`config.mk`:
```
export PLATFORM = asap7
export DESIGN_NAME = urna_session_ctrl_flat
export DESIGN_NICKNAME = d
export VERILOG_FILES = /design/src/rtl/urna_session_ctrl_pkg.sv /design/src/rtl/urna_session_ctrl_if.sv /design/src/rtl/urna_digit_buffer.sv /design/src/rtl/urna_session_ctrl.sv /design/src/flat_wrapper.sv
export SDC_FILE = /design/constraint.sdc
export NUM_CORES = 1
export LEC_CHECK = 0
export ABC_CLOCK_PERIOD_IN_PS = 516
export BUFFER_PORTS_ARGS = -buffer_cell BUFx2_ASAP7_75t_R
export CAP_MARGIN = 20
export CORE_MARGIN = 1.5
export CORE_UTILIZATION = 50
export CORNER = BC
export CTS_CLUSTER_DIAMETER = 20
export CTS_CLUSTER_SIZE = 10
export DETAILED_ROUTE_END_ITERATION = 7
export HOLD_SLACK_MARGIN = 2.0
export PLACE_DENSITY = 0.71
export SLEW_MARGIN = 20
export SYNTH_ARGS = -nofsm -noshare
export SYNTH_HDL_FRONTEND = slang
export SYNTH_SLANG_ARGS = --single-unit
export TNS_END_PERCENT = 10
```
`constraint.sdc`:
```
# times in ps, capacitances in fF
create_clock -name clock -period 516 [get_ports clock]
set_clock_uncertainty 15 [all_clocks]
set_input_delay 129 -clock clock [delete_from_list [all_inputs] [get_ports clock]]
set_output_delay 129 -clock clock [all_outputs]
set_load 5 [all_outputs]
```
`src/rtl/urna_session_ctrl_pkg.sv`:
```
// Shared types and constants for the ballot-box session controller.
// Latency: n/a (declarations only).
// Backpressure: n/a.
package urna_pkg;

    typedef enum logic [2:0] {
        CLEAR,
        IDLE,
        ENTRY,
        CONFIRM,
        SEND,
        DONE,
        TALLY,
        RESULTS
    } state_t;

    // Datapath readout/clear codes driven on urna_control while finish=1
    localparam logic [2:0] CTRL_CLEAR     = 3'b000;
    localparam logic [2:0] CTRL_ISABELLA  = 3'b001;
    localparam logic [2:0] CTRL_CLAUDIO   = 3'b010;
    localparam logic [2:0] CTRL_FILIPE    = 3'b011;
    localparam logic [2:0] CTRL_GUILHERME = 3'b100;
    localparam logic [2:0] CTRL_NULO      = 3'b101;
    localparam logic [2:0] CTRL_HOLD      = 3'b111;

    localparam int NUM_DIGITS = 4;

    // Only decimal keypad codes form part of a vote
    function automatic logic is_decimal(input logic [3:0] d);
        return d <= 4'd9;
    endfunction

endpackage

```
`src/rtl/urna_session_ctrl_if.sv`:
```
// Keypad/clerk inputs, datapath drive and status outputs of the session controller.
// Latency: n/a (wiring only).
// Backpressure: none; all inputs are single-cycle pulses or levels.
interface urna_session_if;
    logic [3:0] key_digit;
    logic       key_strobe;
    logic       key_correct;
    logic       key_confirm;
    logic       auth;
    logic       close_poll;
    logic       clear_req;
    logic [3:0] urna_digit;
    logic       urna_valid;
    logic       urna_finish;
    logic [2:0] urna_control;
    logic       ready_for_voter;
    logic [2:0] digits_entered;
    logic       vote_done;
    logic       timeout_flag;
    logic       results_ready;
    logic [7:0] voters_count;

    // Controller side
    modport slave (
        input  key_digit, key_strobe, key_correct, key_confirm,
        input  auth, close_poll, clear_req,
        output urna_digit, urna_valid, urna_finish, urna_control,
        output ready_for_voter, digits_entered, vote_done, timeout_flag,
        output results_ready, voters_count
    );

    // Keypad/clerk side
    modport master (
        output key_digit, key_strobe, key_correct, key_confirm,
        output auth, close_poll, clear_req,
        input  urna_digit, urna_valid, urna_finish, urna_control,
        input  ready_for_voter, digits_entered, vote_done, timeout_flag,
        input  results_ready, voters_count
    );
endinterface

```
`src/rtl/urna_digit_buffer.sv`:
```
// Four-entry append buffer holding the digits of the vote being entered.
// Latency: append visible on count_o the cycle after push_i; dout_o is combinational on rd_idx_i.
// Backpressure: pushes beyond NUM_DIGITS are dropped; clr_i wins over push_i.
module urna_digit_buffer
    import urna_pkg::*;
(
    input  logic       clock,
    input  logic       reset_n,
    input  logic       clr_i,
    input  logic       push_i,
    input  logic [3:0] din_i,
    input  logic [1:0] rd_idx_i,
    output logic [2:0] count_o,
    output logic [3:0] dout_o
);
    localparam logic [2:0] FULL_CNT = 3'(NUM_DIGITS);

    logic [3:0] mem_q [NUM_DIGITS];
    logic [2:0] count_q;

    // Append in entry order; clear only rewinds the count
    always_ff @(posedge clock or negedge reset_n) begin
        if (!reset_n) begin
            count_q <= '0;
            for (int i = 0; i < NUM_DIGITS; i++) mem_q[i] <= '0;
        end else if (clr_i) begin
            count_q <= '0;
        end else if (push_i && (count_q < FULL_CNT)) begin
            mem_q[count_q[1:0]] <= din_i;
            count_q             <= count_q + 3'd1;
        end
    end

    assign count_o = count_q;
    assign dout_o  = mem_q[rd_idx_i];
endmodule

```
`src/rtl/urna_session_ctrl.sv`:
```
// Session/poll sequencer for the urnaeletronica tally datapath (option: URNA_VOTER_LIMIT_EN).
// Latency: outputs registered from the current state; confirm at edge t -> digits t+1..t+4, vote_done after t+5.
// Backpressure: none; keypad/clerk pulses outside their accepting states are dropped.
module urna_session_ctrl
    import urna_pkg::*;
#(
    parameter int TIMEOUT_CYCLES = 1000,
    parameter int TO_W           = 10,
    parameter int MAX_VOTERS     = 200
) (
    input  logic           clock,
    input  logic           reset_n,
    urna_session_if.slave  sess
);
    localparam logic [TO_W-1:0] TO_LAST    = TO_W'(TIMEOUT_CYCLES - 1);
    localparam logic [2:0]      LAST_DIGIT = 3'(NUM_DIGITS - 1);
    localparam logic [2:0]      TALLY_LAST = CTRL_NULO - CTRL_ISABELLA;

`ifdef URNA_VOTER_LIMIT_EN
    localparam bit LIMIT_EN = 1'b1;
`else
    localparam bit LIMIT_EN = 1'b0;
`endif

    state_t          state_q, state_d;
    logic [2:0]      idx_q, idx_d;
    logic [TO_W-1:0] to_q, to_d;
    logic            close_pend_q, close_pend_d;
    logic            buf_clr, buf_push, abort, key_ok, limit_hit;
    logic [2:0]      buf_count;
    logic [3:0]      buf_dout;

    logic [3:0] digit_q;
    logic       valid_q, finish_q, vote_done_q, timeout_q, ready_q, results_q;
    logic [2:0] control_q;
    logic [7:0] voters_q;

    urna_digit_buffer u_buf (
        .clock    (clock),
        .reset_n  (reset_n),
        .clr_i    (buf_clr),
        .push_i   (buf_push),
        .din_i    (sess.key_digit),
        .rd_idx_i (idx_q[1:0]),
        .count_o  (buf_count),
        .dout_o   (buf_dout)
    );

    assign limit_hit = LIMIT_EN && (voters_q == 8'(MAX_VOTERS));
    assign key_ok    = sess.key_strobe && is_decimal(sess.key_digit);

    // Next-state: session sequencing, inactivity timer, deferred poll close
    always_comb begin
        state_d      = state_q;
        idx_d        = idx_q;
        to_d         = to_q;
        close_pend_d = close_pend_q;
        buf_clr      = 1'b0;
        buf_push     = 1'b0;
        abort        = 1'b0;
        case (state_q)
            CLEAR: state_d = IDLE;
            IDLE: begin
                if (sess.close_poll) begin
                    state_d = TALLY;
                    idx_d   = '0;
                end else if (sess.auth && !limit_hit) begin
                    state_d = ENTRY;
                    buf_clr = 1'b1;
                    to_d    = '0;
                end
            end
            ENTRY: begin
                if (sess.close_poll) close_pend_d = 1'b1;
                if (sess.key_correct) begin
                    buf_clr = 1'b1;
                    to_d    = '0;
                end else if (key_ok) begin
                    buf_push = 1'b1;
                    to_d     = '0;
                    if (buf_count == LAST_DIGIT) state_d = CONFIRM;
                end else if (to_q == TO_LAST) begin
                    abort = 1'b1;
                end else begin
                    to_d = to_q + 1'b1;
                end
            end
            CONFIRM: begin
                if (sess.close_poll) close_pend_d = 1'b1;
                if (sess.key_correct) begin
                    state_d = ENTRY;
                    buf_clr = 1'b1;
                    to_d    = '0;
                end else if (sess.key_confirm) begin
                    state_d = SEND;
                    idx_d   = '0;
                end else if (to_q == TO_LAST) begin
                    abort = 1'b1;
                end else begin
                    to_d = to_q + 1'b1;
                end
            end
            SEND: begin
                if (sess.close_poll) close_pend_d = 1'b1;
                idx_d = idx_q + 3'd1;
                if (idx_q == LAST_DIGIT) state_d = DONE;
            end
            DONE: begin
                if (sess.close_poll) close_pend_d = 1'b1;
                buf_clr = 1'b1;
                idx_d   = '0;
                state_d = close_pend_d ? TALLY : IDLE;
            end
            TALLY: begin
                idx_d = idx_q + 3'd1;
                if (idx_q == TALLY_LAST) state_d = RESULTS;
            end
            RESULTS: if (sess.clear_req) state_d = CLEAR;
            default: state_d = CLEAR;
        endcase
        // An aborted session consumes the authorization; a pending close still applies
        if (abort) begin
            buf_clr = 1'b1;
            idx_d   = '0;
            state_d = close_pend_d ? TALLY : IDLE;
        end
        if (state_d == TALLY) close_pend_d = 1'b0;
    end

    // State register
    always_ff @(posedge clock or negedge reset_n) begin
        if (!reset_n) begin
            state_q      <= CLEAR;
            idx_q        <= '0;
            to_q         <= '0;
            close_pend_q <= 1'b0;
        end else begin
            state_q      <= state_d;
            idx_q        <= idx_d;
            to_q         <= to_d;
            close_pend_q <= close_pend_d;
        end
    end

    // Registered outputs; datapath stays frozen (finish=1) except while streaming
    always_ff @(posedge clock or negedge reset_n) begin
        if (!reset_n) begin
            digit_q     <= '0;
            valid_q     <= 1'b0;
            finish_q    <= 1'b1;
            control_q   <= CTRL_HOLD;
            vote_done_q <= 1'b0;
            timeout_q   <= 1'b0;
            ready_q     <= 1'b0;
            results_q   <= 1'b0;
            voters_q    <= '0;
        end else begin
            valid_q     <= (state_q == SEND);
            finish_q    <= (state_q != SEND);
            digit_q     <= (state_q == SEND) ? buf_dout : 4'd0;
            control_q   <= (state_q == CLEAR) ? CTRL_CLEAR :
                           (state_q == TALLY) ? (CTRL_ISABELLA + idx_q) : CTRL_HOLD;
            vote_done_q <= (state_q == DONE);
            timeout_q   <= abort;
            ready_q     <= (state_q == IDLE) && !limit_hit;
            results_q   <= (state_q == RESULTS);
            if (state_q == CLEAR)
                voters_q <= '0;
            else if ((state_q == DONE) && (voters_q != 8'hFF))
                voters_q <= voters_q + 8'd1;
        end
    end

    assign sess.urna_digit      = digit_q;
    assign sess.urna_valid      = valid_q;
    assign sess.urna_finish     = finish_q;
    assign sess.urna_control    = control_q;
    assign sess.ready_for_voter = ready_q;
    assign sess.digits_entered  = buf_count;
    assign sess.vote_done       = vote_done_q;
    assign sess.timeout_flag    = timeout_q;
    assign sess.results_ready   = results_q;
    assign sess.voters_count    = voters_q;
endmodule
```
`src/flat_wrapper.sv`:
```
// flat-port wrapper written by rule: the top's interface ports become plain ports
module urna_session_ctrl_flat import urna_pkg::*;
#(
    parameter int TIMEOUT_CYCLES = 1000,
    parameter int TO_W           = 10,
    parameter int MAX_VOTERS     = 200
)
  (clock, reset_n, sess_key_digit, sess_key_strobe, sess_key_correct, sess_key_confirm, sess_auth, sess_close_poll, sess_clear_req, sess_urna_digit, sess_urna_valid, sess_urna_finish, sess_urna_control, sess_ready_for_voter, sess_digits_entered, sess_vote_done, sess_timeout_flag, sess_results_ready, sess_voters_count);
  urna_session_if sess_i ();
  input  logic clock;
  input  logic reset_n;
  input wire logic [$bits(sess_i.key_digit)-1:0] sess_key_digit;
  input wire logic [$bits(sess_i.key_strobe)-1:0] sess_key_strobe;
  input wire logic [$bits(sess_i.key_correct)-1:0] sess_key_correct;
  input wire logic [$bits(sess_i.key_confirm)-1:0] sess_key_confirm;
  input wire logic [$bits(sess_i.auth)-1:0] sess_auth;
  input wire logic [$bits(sess_i.close_poll)-1:0] sess_close_poll;
  input wire logic [$bits(sess_i.clear_req)-1:0] sess_clear_req;
  output wire logic [$bits(sess_i.urna_digit)-1:0] sess_urna_digit;
  output wire logic [$bits(sess_i.urna_valid)-1:0] sess_urna_valid;
  output wire logic [$bits(sess_i.urna_finish)-1:0] sess_urna_finish;
  output wire logic [$bits(sess_i.urna_control)-1:0] sess_urna_control;
  output wire logic [$bits(sess_i.ready_for_voter)-1:0] sess_ready_for_voter;
  output wire logic [$bits(sess_i.digits_entered)-1:0] sess_digits_entered;
  output wire logic [$bits(sess_i.vote_done)-1:0] sess_vote_done;
  output wire logic [$bits(sess_i.timeout_flag)-1:0] sess_timeout_flag;
  output wire logic [$bits(sess_i.results_ready)-1:0] sess_results_ready;
  output wire logic [$bits(sess_i.voters_count)-1:0] sess_voters_count;
  assign sess_i.key_digit = sess_key_digit;
  assign sess_i.key_strobe = sess_key_strobe;
  assign sess_i.key_correct = sess_key_correct;
  assign sess_i.key_confirm = sess_key_confirm;
  assign sess_i.auth = sess_auth;
  assign sess_i.close_poll = sess_close_poll;
  assign sess_i.clear_req = sess_clear_req;
  assign sess_urna_digit = sess_i.urna_digit;
  assign sess_urna_valid = sess_i.urna_valid;
  assign sess_urna_finish = sess_i.urna_finish;
  assign sess_urna_control = sess_i.urna_control;
  assign sess_ready_for_voter = sess_i.ready_for_voter;
  assign sess_digits_entered = sess_i.digits_entered;
  assign sess_vote_done = sess_i.vote_done;
  assign sess_timeout_flag = sess_i.timeout_flag;
  assign sess_results_ready = sess_i.results_ready;
  assign sess_voters_count = sess_i.voters_count;
  urna_session_ctrl #(.TIMEOUT_CYCLES(TIMEOUT_CYCLES), .TO_W(TO_W), .MAX_VOTERS(MAX_VOTERS)) u_core (.clock(clock), .reset_n(reset_n), .sess(sess_i));
endmodule
```
**Word-level counts from Yosys, hierarchy flattened**

Index checks and enable logic that the tools add are counted.

- Add/sub/neg operators: 4
- Magnitude comparators: 5
- Equal/unequal tests: 20
- Muxes and demuxes: 58
- Bitwise gates (word level): 3
- Reduce and logical (&&, ||, !) cells: 15

Operators by type and width:

| operator | count |
|---|---|
| 10-bit two-way mux | 7 |
| 3-bit two-way mux | 21 |
| 10-bit case mux with 3 select lines | 1 |
| 3-bit case mux with 8 select lines | 1 |
| 3-bit equality test (second input constant) | 6 |
| 16-bit bitwise mux | 1 |
| 4-bit two-way mux | 4 |
| 8-bit two-way mux | 2 |
| 1-bit two-way mux | 15 |
| 3-bit by 2-bit equality test with 1-bit output (second input constant) | 4 |
| 3-bit case mux with 4 select lines | 1 |
| 10-bit by 1-bit adder with 10-bit output (second input constant) | 1 |
| 10-bit equality test (second input constant) | 1 |
| 3-bit by 2-bit inequality test with 1-bit output (second input constant) | 3 |
| 8-bit by 1-bit adder with 8-bit output (second input constant) | 1 |
| 4-bit binary-select mux with 2-bit select | 1 |
| 4-bit demux with 2-bit select | 1 |
| 8-bit inequality test (second input constant) | 1 |
| 4-bit AND reduction | 2 |
| 3-bit by 1-bit adder with 3-bit output (second input constant) | 2 |
| 3-bit greater-or-equal comparator (second input constant) | 2 |
| 3-bit inequality test (second input constant) | 2 |
| 2-bit NOT with 3-bit output | 2 |
| 5-bit nonzero test | 1 |
| 15 further kinds | 22 |

- Register bits: 57
- Input bits: 12
- Output and inout port bits: 24
- Word-level logic and storage cells: 123

**Logic depth before layout (Yosys ltp)**

Gate-level depths: netlist (run 1).

- Word-level depth: 8
- Gate-level depth with buffers: 8
- Mapped depth without buffers: 6

**Modules after synthesis**

From an unflattened synthesis (run 1), not the netlist that was laid out.

- Cells, all modules: 349
- Area, all modules: 47.516 µm²

By module, submodules not included:

| module | times used | cells each | area each (µm²) | sequential area each (µm²) |
|---|---|---|---|---|
| urna_session_ctrl | 1 | 235 | 31.843 | 14.405 |
| urna_digit_buffer | 1 | 114 | 15.674 | 7.203 |

**Least setup slack after synthesis (run 1)**

Ideal clock, no wire load.

- Kind: input port to flip-flop
- From: input sess_key_correct
- To: register u_core.to_q[9]
- Setup time: 14.6 ps
- Data arrival time: 263.0 ps
- Required time: 486.4 ps
- Slack: 223.4 ps
- Stages on the path: 7
- Buffers on the path: 1
- Path through: INVx1 -> AND4x1 -> OR3x1 -> BUFx3 -> OR5x1 -> XOR2x2 -> AND2x2

- Longest elaborated chain between the ends: 2
- Elaborated cells between the ends (all ways): 5
- Classes of those cells: eq/ne: 1; mux: 3; reduce/logical: 1

RTL lines:

| element | RTL line | RTL |
|---|---|---|
| start: declaration | flat_wrapper.sv:14 | `input wire logic [$bits(sess_i.key_correct)-1:0] sess_key_correct;` |
| 3-bit inequality test (no source line) (tied with other cells) | - |  |
| 4-bit AND reduction (no source line) / 10-bit case mux with 3 select lines (equally long branches) | - |  |
| end signal: assignment | urna_session_ctrl.sv:140 | `to_q <= to_d;` |
| end: declaration | urna_session_ctrl.sv:27 | `logic [TO_W-1:0] to_q, to_d;` |

Parallel ways exist; a longest one is shown, timed or not.
A chain may end at the register's enable or synchronous reset.

**Worst setup path after layout (run 1)**

- From: register u_core.state_q[0]
- To: register u_core.to_q[9]

- Longest elaborated chain between the ends: 3
- Elaborated cells between the ends (all ways): 9
- Classes of those cells: eq/ne: 6; mux: 1; reduce/logical: 2

RTL lines:

| element | RTL line | RTL |
|---|---|---|
| start: declaration | urna_session_ctrl.sv:25 | `state_t state_q, state_d;` |
| start signal: assignment | urna_session_ctrl.sv:138 | `state_q <= state_d;` |
| 3-bit by 2-bit equality test with 1-bit output / 3-bit by 1-bit equality test with 1-bit output (equally long branches) | urna_session_ctrl.sv:61 | `case (state_q)` |
| 3-bit inequality test (no source line) (tied with other cells) | - |  |
| 4-bit AND reduction (no source line) | - |  |

Parallel ways exist; a longest one is shown, timed or not.

==> qor.log, run 1 <==
INFO  run_status     run_status=completed
INFO  floorplan      area_of_the_die=157.3squm
INFO  sta            worst_slew_pin_tran=207.5ps
INFO  worst_hold_path hold_path_end=u_core.u_buf.mem_q[2]$_DFFE_PN0P_
INFO  floorplan      count_of_standard_cell_rows=34
INFO  synth          synth_flop_cell=DFFASRHQNx1
INFO  critical_path  crit_chain=INVx1, AND4x1, OR3x1, OR5x1, XOR2x2, AND2x2
INFO  synth          syn-mean-instance-area=0.1392squm
INFO  route          detail_route.iter0.violations=69
INFO  route          drc_errors=0
INFO  clock_tree     numClockSinks=57
INFO  worst_hold_path holdCritStartpoint=u_core.u_buf.mem_q[2]$_DFFE_PN0P_
INFO  synth          yosys_register_bits=57
INFO  synth          synth_top_cells_by_area=DFFASRHQNx1 (47%), NAND2x1 (7.5%), OA21x2 (5.8%), INVx1 (4.7%), AND3x1 (3.7%)
INFO  clock_tree     clk_pin_slew_worst_paths=25ps
INFO  clock_tree     ctsLongestPathBuffers=2
INFO  critical_path  setup.worst_path.start_class=flop
INFO  job            maxCapViolations=0
INFO  global_route   grt_remaining_overflow=0
INFO  clock_tree     h_tree_level_count=3
INFO  critical_path  crit_family=simple AND/OR/NAND/NOR gates
INFO  synth          post-synth-top-area-cell=DFFASRHQNx1
INFO  route          detailedRoute.firstPassIterationCount=3
INFO  worst_hold_path min_delay_path_depth=2
INFO  sta            min_period_over_period=60.74%
INFO  floorplan      num_io_pins=36
INFO  power          leakagePower=0.02631uW
INFO  synth          synthesis.yosys.warnings=1
INFO  synth          netlist_area=45.53squm
INFO  finish         diodes=0
INFO  floorplan      chipHeight=12.54microns
INFO  critical_path  timing.critical_path.slowest_stage_cell=DFFASRHQNx1
INFO  route          drt-vias-per-instance=6.352
INFO  global_route   wire_length_of_the_first_global_routing_pass=1.297mm
INFO  global_route   track_usage=6.127%
INFO  critical_path  critPathMaxFanout=15
INFO  global_route   number_of_global_route_vias_before_repair=2787
INFO  sta            rsz0062_at_grt=false
INFO  critical_path  slowest_delay=83ps
INFO  finish         layout-drive-gt1-share=30.71%
INFO  place          port-buffer-count=35
INFO  clock_tree     cts-buffers-inserted=9
INFO  route          detail-route-antenna-nets=0
INFO  synth          async_reset_ff_share=100.0%
INFO  route          wl_per_cell=1.576microns
INFO  finish         layout-area-overhead-vs-synth=16.62%
INFO  clock_tree     master_cell_of_the_clock_root_buffer=BUFx2
INFO  finish         finished_core_util=60.86%
INFO  clock_tree     cts_setup_buffers=0
INFO  power          power_density=12780nW/um^2
INFO  synth          synthDominantCellAreaShare=47.45%
INFO  worst_hold_path hold_path.class=reg -> reg
INFO  floorplan      core-area=87.25squm
INFO  critical_path  worst-path-buf-inv=1
INFO  synth          syn-instance-count=327
INFO  critical_path  cp_data_arrival_time=330ps
INFO  clock_tree     cts_resized=0
INFO  sta            report.final.slew_viol_count=0
INFO  synth          synth_seq_area_share=47.45%
INFO  critical_path  worst_setup_path_end_kind=flop
INFO  critical_path  worst_r2r_startpoint=u_core.state_q[0]$_DFF_PN0_
INFO  route          detailroute.via_count=3100
INFO  floorplan      floorplan.initialDensity=52.19%
INFO  floorplan      die_x_extent=12.54microns
INFO  synth          yosys.cell_types.count=33
INFO  sta            worst_slew_margin_rel=35.15%
INFO  sta            setup_viol=0
INFO  finish         final_net_count=427
INFO  critical_path  reg2regPathDepth=6
INFO  critical_path  setup_slack_of_the_worst_register_to_register_path=203ps
INFO  clock_tree     hold_buffers=0
INFO  critical_path  cp_data_required_time=532ps
INFO  critical_path  crit-reg2reg-capture=u_core.to_q[9]$_DFFE_PN0P_
INFO  clock_tree     tritoncts_clock_tree=done
INFO  finish         final.fill_count=483
INFO  place          hpwl=580.6microns
INFO  power          irDropWorstVdd=3203uV
INFO  critical_path  crit_type=reg -> reg
INFO  route          drt_wl_total=769microns
INFO  sta            max_clock_freq=3190MHz
INFO  place          gp_routability_congestion=0.5053
INFO  clock_tree     clkLatencyLatePin=46ps
INFO  sta            layout_min_cycle_time=313.4ps
INFO  sta            hold_violations=0
INFO  global_route   grt_max_degree=58
INFO  sta            setup-tns-final=0ps
-- sequential cells by signal, summed over array words and instances (netlist names) --
name / count
u_core.u_buf.mem_q: 16
u_core.to_q: 10
u_core.sess.voters_count: 8
u_core.sess.urna_digit: 4
u_core.idx_q: 3
u_core.sess.urna_control: 3
u_core.state_q: 3
u_core.u_buf.count_o: 3
u_core.close_pend_q: 1
u_core.sess.ready_for_voter: 1
u_core.sess.results_ready: 1
u_core.sess.timeout_flag: 1
u_core.sess.urna_finish: 1
u_core.sess.urna_valid: 1
u_core.sess.vote_done: 1
-- final cells by class --
cell class | count | area (sq um) | area share [%]
clock buffers | 13 | 1.473 | 2.773
clock inverters | 3 | 0.2333 | 0.4393
inverters | 50 | 2.202 | 4.146
multi-input cells | 205 | 20.56 | 38.71
flip-flops and latches | 57 | 21.61 | 40.69
well taps | 68 | 1.983 | 3.734
tie cells | 57 | 2.493 | 4.695
repair buffers | 35 | 2.552 | 4.805
-- cells in the mapped netlist (3+ instances only) --
library cell / count
AND2x2: 15
AND3x1: 19
AO21x1: 17
AOI21x1: 3
BUFx2: 11
DFFASRHQNx1: 57
INVx1: 49
NAND2x1: 39
NOR2x1: 11
OA211x2: 12
OA21x2: 26
OAI21x1: 6
OR2x2: 9
OR3x1: 11
OR4x1: 10
OR5x1: 3
XNOR2x2: 5
XOR2x2: 3
-- worst min-delay path, stage by stage (launching register included) --
cell	delay, ps
DFFASRHQNx1	45
NAND2x1	7
OA21x2	11
-- cell usage in the layout (no fill, tap or decap), types with 2 or more instances in the layout --
master and n:
BUFx2 44, OA22x2 2, OR3x1 11, AND4x1 2, AOI21x1 3, TIEHIx1 57, NAND2x1 39, XNOR2x2 5
AND3x1 19, AND2x2 15, INVx1 49, OR2x2 9, OR5x1 3, AO21x1 17, OA211x2 12, AOI211x1 2
OA21x2 26, AO221x2 2, OR3x2 2, OR4x1 10, BUFx12 2, BUFx8 2, NOR2x1 11, INVx3 2
OAI21x1 6, DFFASRHQNx1 57, XOR2x2 3
-- where the power goes --
group / switching, uW / total [uW] / internal, uW / leakage, uW
sequential: 61.0 / 252 / 191 / 0.00631
combinational: 146 / 293 / 147 / 0.0187
clock: 64.3 / 134 / 69.6 / 0.00132
-- how the worst max path moves through the flow --
stage                                      from                    endpoint  slack [ps]  depth (start not counted)
floorplan                      sess_key_correct  u_core.to_q[9]$_DFFE_PN0P_         223                          7
global placement               sess_key_correct  u_core.to_q[9]$_DFFE_PN0P_         192                          7
detailed placement             sess_key_correct  u_core.to_q[9]$_DFFE_PN0P_         190                          7
CTS                 u_core.state_q[0]$_DFF_PN0_  u_core.to_q[9]$_DFFE_PN0P_         205                          6
global route        u_core.state_q[0]$_DFF_PN0_  u_core.to_q[9]$_DFFE_PN0P_         194                          6
finish              u_core.state_q[0]$_DFF_PN0_  u_core.to_q[9]$_DFFE_PN0P_         203                          6
-- per-stage QoR --
| stage | cell area, sq um | total power [uW] | setup WS [ps] | hold slack (ps) | cells |
|---|---|---|---|---|---|
| after global routing | 53.10 | 704.5 | 193.8 | 36.24 | 488 |
| after global placement | 51.39 | 547.2 | 191.8 | 33.24 | 472 |
| after floorplan | 47.98 | 515.6 | 223.4 | 31.91 | 383 |
| final | 53.10 | 678.5 | 202.6 | 34.37 | 488 |
| after CTS | 53.10 | 680.6 | 205.5 | 34.66 | 488 |
| after detailed placement | 51.39 | 549.8 | 189.9 | 33.87 | 472 |
-- metal layers --
layer / global-route usage, % / share of wire [%] / up-vias / routed length [microns]
M1: - / - / 1203 / -
M2: 14.16 / 39 / 1721 / 300
M3: 11.81 / 49 / 149 / 378
M4: 2.221 / 9.1 / 27 / 70
M5: 1.800 / 2.6 / 0 / 20
M6: 0 / 0 / 0 / 0
M7: 0 / 0 / - / 0
-- kinds of logic (layout without fill, tap and decap cells) --
family,Yosys count,in the layout,share of synthesized area [%]
and+or+nand+nor,125,125,25.17
AOI/OAI and AO/OA,72,72,17.16
buffers and inverters,64,101,7.301
DFF,57,57,47.45
xor gates and xnor gates,8,8,2.818
other,1,57,0.09606
No activity file was read; power rests on OpenSTA's default activity.
==> inputs of run 2 (changes only) <==
--- a/config.mk
+++ b/config.mk
@@ -5,7 +5,7 @@
 export SDC_FILE = /design/constraint.sdc
 export NUM_CORES = 1
 export LEC_CHECK = 0
-export ABC_CLOCK_PERIOD_IN_PS = 516
+export ABC_CLOCK_PERIOD_IN_PS = 320
 export BUFFER_PORTS_ARGS = -buffer_cell BUFx2_ASAP7_75t_R
 export CAP_MARGIN = 20
 export CORE_MARGIN = 1.5
==> constraint.sdc (replaced) <==
# times in ps, capacitances in fF
create_clock -name clock -period 320 [get_ports clock]
set_clock_uncertainty 15 [all_clocks]
set_input_delay 80 -clock clock [delete_from_list [all_inputs] [get_ports clock]]
set_output_delay 80 -clock clock [all_outputs]
set_load 5 [all_outputs]
==> run 2 against run 1 <==
Cell count rose by 1.4%. Worst hold slack got worse by 7.4 ps. Via count rose by 1.6%. Die area did not move. Largest cell class unchanged.
==> qor.log, run 2 (same netlist as run 1, synthesis figures left out) <==
INFO  clock_tree     clkLatencyLatePin=46ps
INFO  sta            worst_slew_pin_tran=136.9ps
INFO  clock_tree     cts_resized=0
INFO  sta            max_clock_freq=3923MHz
INFO  floorplan      chipHeight=12.54microns
INFO  sta            setup_viol=0
INFO  power          internal_power=689.0uW
INFO  floorplan      area_of_the_die=157.3squm
INFO  power          power.clock.fraction=20.7%
INFO  route          detailedRoute.firstPassIterationCount=2
INFO  place          gp_routability_congestion=0.5125
INFO  finish         largest_register_ffs=16
INFO  critical_path  worst_setup_path_end_kind=output pin
INFO  global_route   wire_length_of_the_first_global_routing_pass=1.336mm
INFO  route          m3WireLength=399microns
INFO  finish         layout_common_cells=DFFASRHQNx1 (57), TIEHIx1 (57), INVx1 (49)
INFO  global_route   grt_remaining_overflow=0
INFO  global_route   grt_max_degree=34
INFO  clock_tree     hold_buffers=0
INFO  clock_tree     cts-buffers-inserted=9
INFO  floorplan      core-area=87.25squm
INFO  critical_path  reg2regPathDepth=6
INFO  power          report.power.total=1131uW
INFO  route          drt_wl_total=806microns
INFO  route          detail_route.iter0.violations=89
INFO  finish         largest-register=u_core.u_buf.mem_q
INFO  route          drc_errors=0
INFO  clock_tree     numClockSinks=57
INFO  global_route   track_usage=6.280%
INFO  route          routed-wl-m4=72microns
INFO  floorplan      count_of_standard_cell_rows=34
INFO  critical_path  setup.worst_path.start_class=flop
INFO  finish         layout-area-overhead-vs-synth=18.48%
INFO  route          detail-route-antenna-nets=0
INFO  finish         finished_core_util=61.83%
INFO  power          irDropWorstVdd=5164uV
INFO  floorplan      floorplan.initialDensity=52.19%
INFO  sta            report.final.slew_viol_count=0
INFO  route          wl_per_cell=1.628microns
INFO  global_route   number_of_global_route_vias_before_repair=2860
INFO  clock_tree     clk_pin_slew_worst_paths=24ps
INFO  clock_tree     master_cell_of_the_clock_root_buffer=BUFx2
INFO  floorplan      die_x_extent=12.54microns
INFO  job            maxCapViolations=0
INFO  place          port-buffer-count=35
INFO  sta            layout_min_cycle_time=254.9ps
INFO  place          placed_area=52.07squm
INFO  sta            setup-tns-final=0ps
INFO  finish         diodes=0
INFO  power          switchingPower=442.0uW
INFO  power          power_density=20970nW/um^2
INFO  clock_tree     tritoncts_clock_tree=done
INFO  critical_path  critPathMaxFanout=7
INFO  finish         final_net_count=434
INFO  finish         layout-drive-gt1-share=31.85%
INFO  sta            rsz0062_at_grt=false
INFO  run_status     run_status=completed
INFO  route          drt-vias-per-instance=6.364
INFO  clock_tree     h_tree_level_count=3
INFO  place          hpwl=612.6microns
INFO  critical_path  crit_type=reg -> out
INFO  power          power.share.sequential=32.6%
INFO  power          leakagePower=0.02708uW
INFO  critical_path  cp_data_arrival_time=160ps
INFO  sta            hold_violations=0
INFO  critical_path  cp_data_required_time=225ps
INFO  floorplan      num_io_pins=36
INFO  clock_tree     ctsLongestPathBuffers=2
INFO  clock_tree     cts_setup_buffers=0
INFO  power          netSwitchingFraction=39.08%
INFO  power          comb_power_share=46.7%
INFO  worst_hold_path hold_path.class=in -> async
INFO  sta            worst_slew_margin_rel=57.21%
INFO  route          wl_m2=314microns
INFO  route          detailroute.via_count=3150
INFO  finish         final.fill_count=488
INFO  sta            min_period_over_period=79.67%
INFO  finish         layout.cell_area.non_filler=53.95squm
-- run 2: changes by cell type in the layout (fill, tap and decap cells not counted), sizes merged --
| cell | delta |
|---|---|
| BUF | +8 |
| INV | -1 |
-- run 2: critical path, cell delays in order, from the launching register on --
cell and delay, ps:
DFFASRHQNx1 59, INVx1 29, BUFx2 26
-- run 2: power by group through the flow --
stage / Sequential [uW] / Clock [uW] / Combinational (uW)
final: 369 / 234 / 528
after global routing: 373 / 245 / 551
after CTS: 369 / 236 / 530
after detailed placement: 376 / 0 / 528
after global placement: 376 / 0 / 525
after floorplan: 362 / 0 / 469
-- run 2: worst paths after layout --
kind,from,to,slack [ps]
max,u_core.u_buf.count_o[1]$_DFFE_PN0P_,sess_digits_entered[1],65
min,reset_n,u_core.state_q[1]$_DFF_PN0_,27
max reg2reg,u_core.state_q[2]$_DFF_PN0_,u_core.idx_q[2]$_DFFE_PN0P_,68
min reg2reg,u_core.u_buf.mem_q[2]$_DFFE_PN0P_,u_core.u_buf.mem_q[2]$_DFFE_PN0P_,34
max in group asynchronous,reset_n,u_core.sess.urna_finish$_DFF_PN1_,193
min in group clock,u_core.u_buf.mem_q[2]$_DFFE_PN0P_,u_core.u_buf.mem_q[2]$_DFFE_PN0P_,34
-- run 2: routing by layer --
layer	vias up	track usage [%]	share of wire (%)
M6	0	0	0
M2	1733	14.63	39
M3	170	12.05	50
M7	-	0	0
M5	0	1.648	2.4
M4	30	2.418	8.9
M1	1217	-	-
-- run 2: through the flow --
| stage | hold slack (ps) | setup WS [ps] | instances |
|---|---|---|---|
| 3_3_place_gp | 33.23 | 55.77 | 479 |
| 2_1_floorplan | 31.91 | 76.40 | 383 |
| 5_1_grt | 32.62 | 57.83 | 495 |
| 3_5_place_dp | 33.52 | 51.98 | 479 |
| 4_1_cts | 34.24 | 64.04 | 495 |
| 6_report | 26.99 | 65.06 | 495 |
-- run 2: layout make-up --
type	instances	area [sq um]	area share, %
timing repair buffer	42	3.222	5.973
sequential	57	21.61	40.05
clock buffer	14	1.706	3.162
inverter	50	2.202	4.081
tap	68	1.983	3.676
clock inverter	2	0.1750	0.3243
tie	57	2.493	4.622
multi-input combinational	205	20.56	38.11
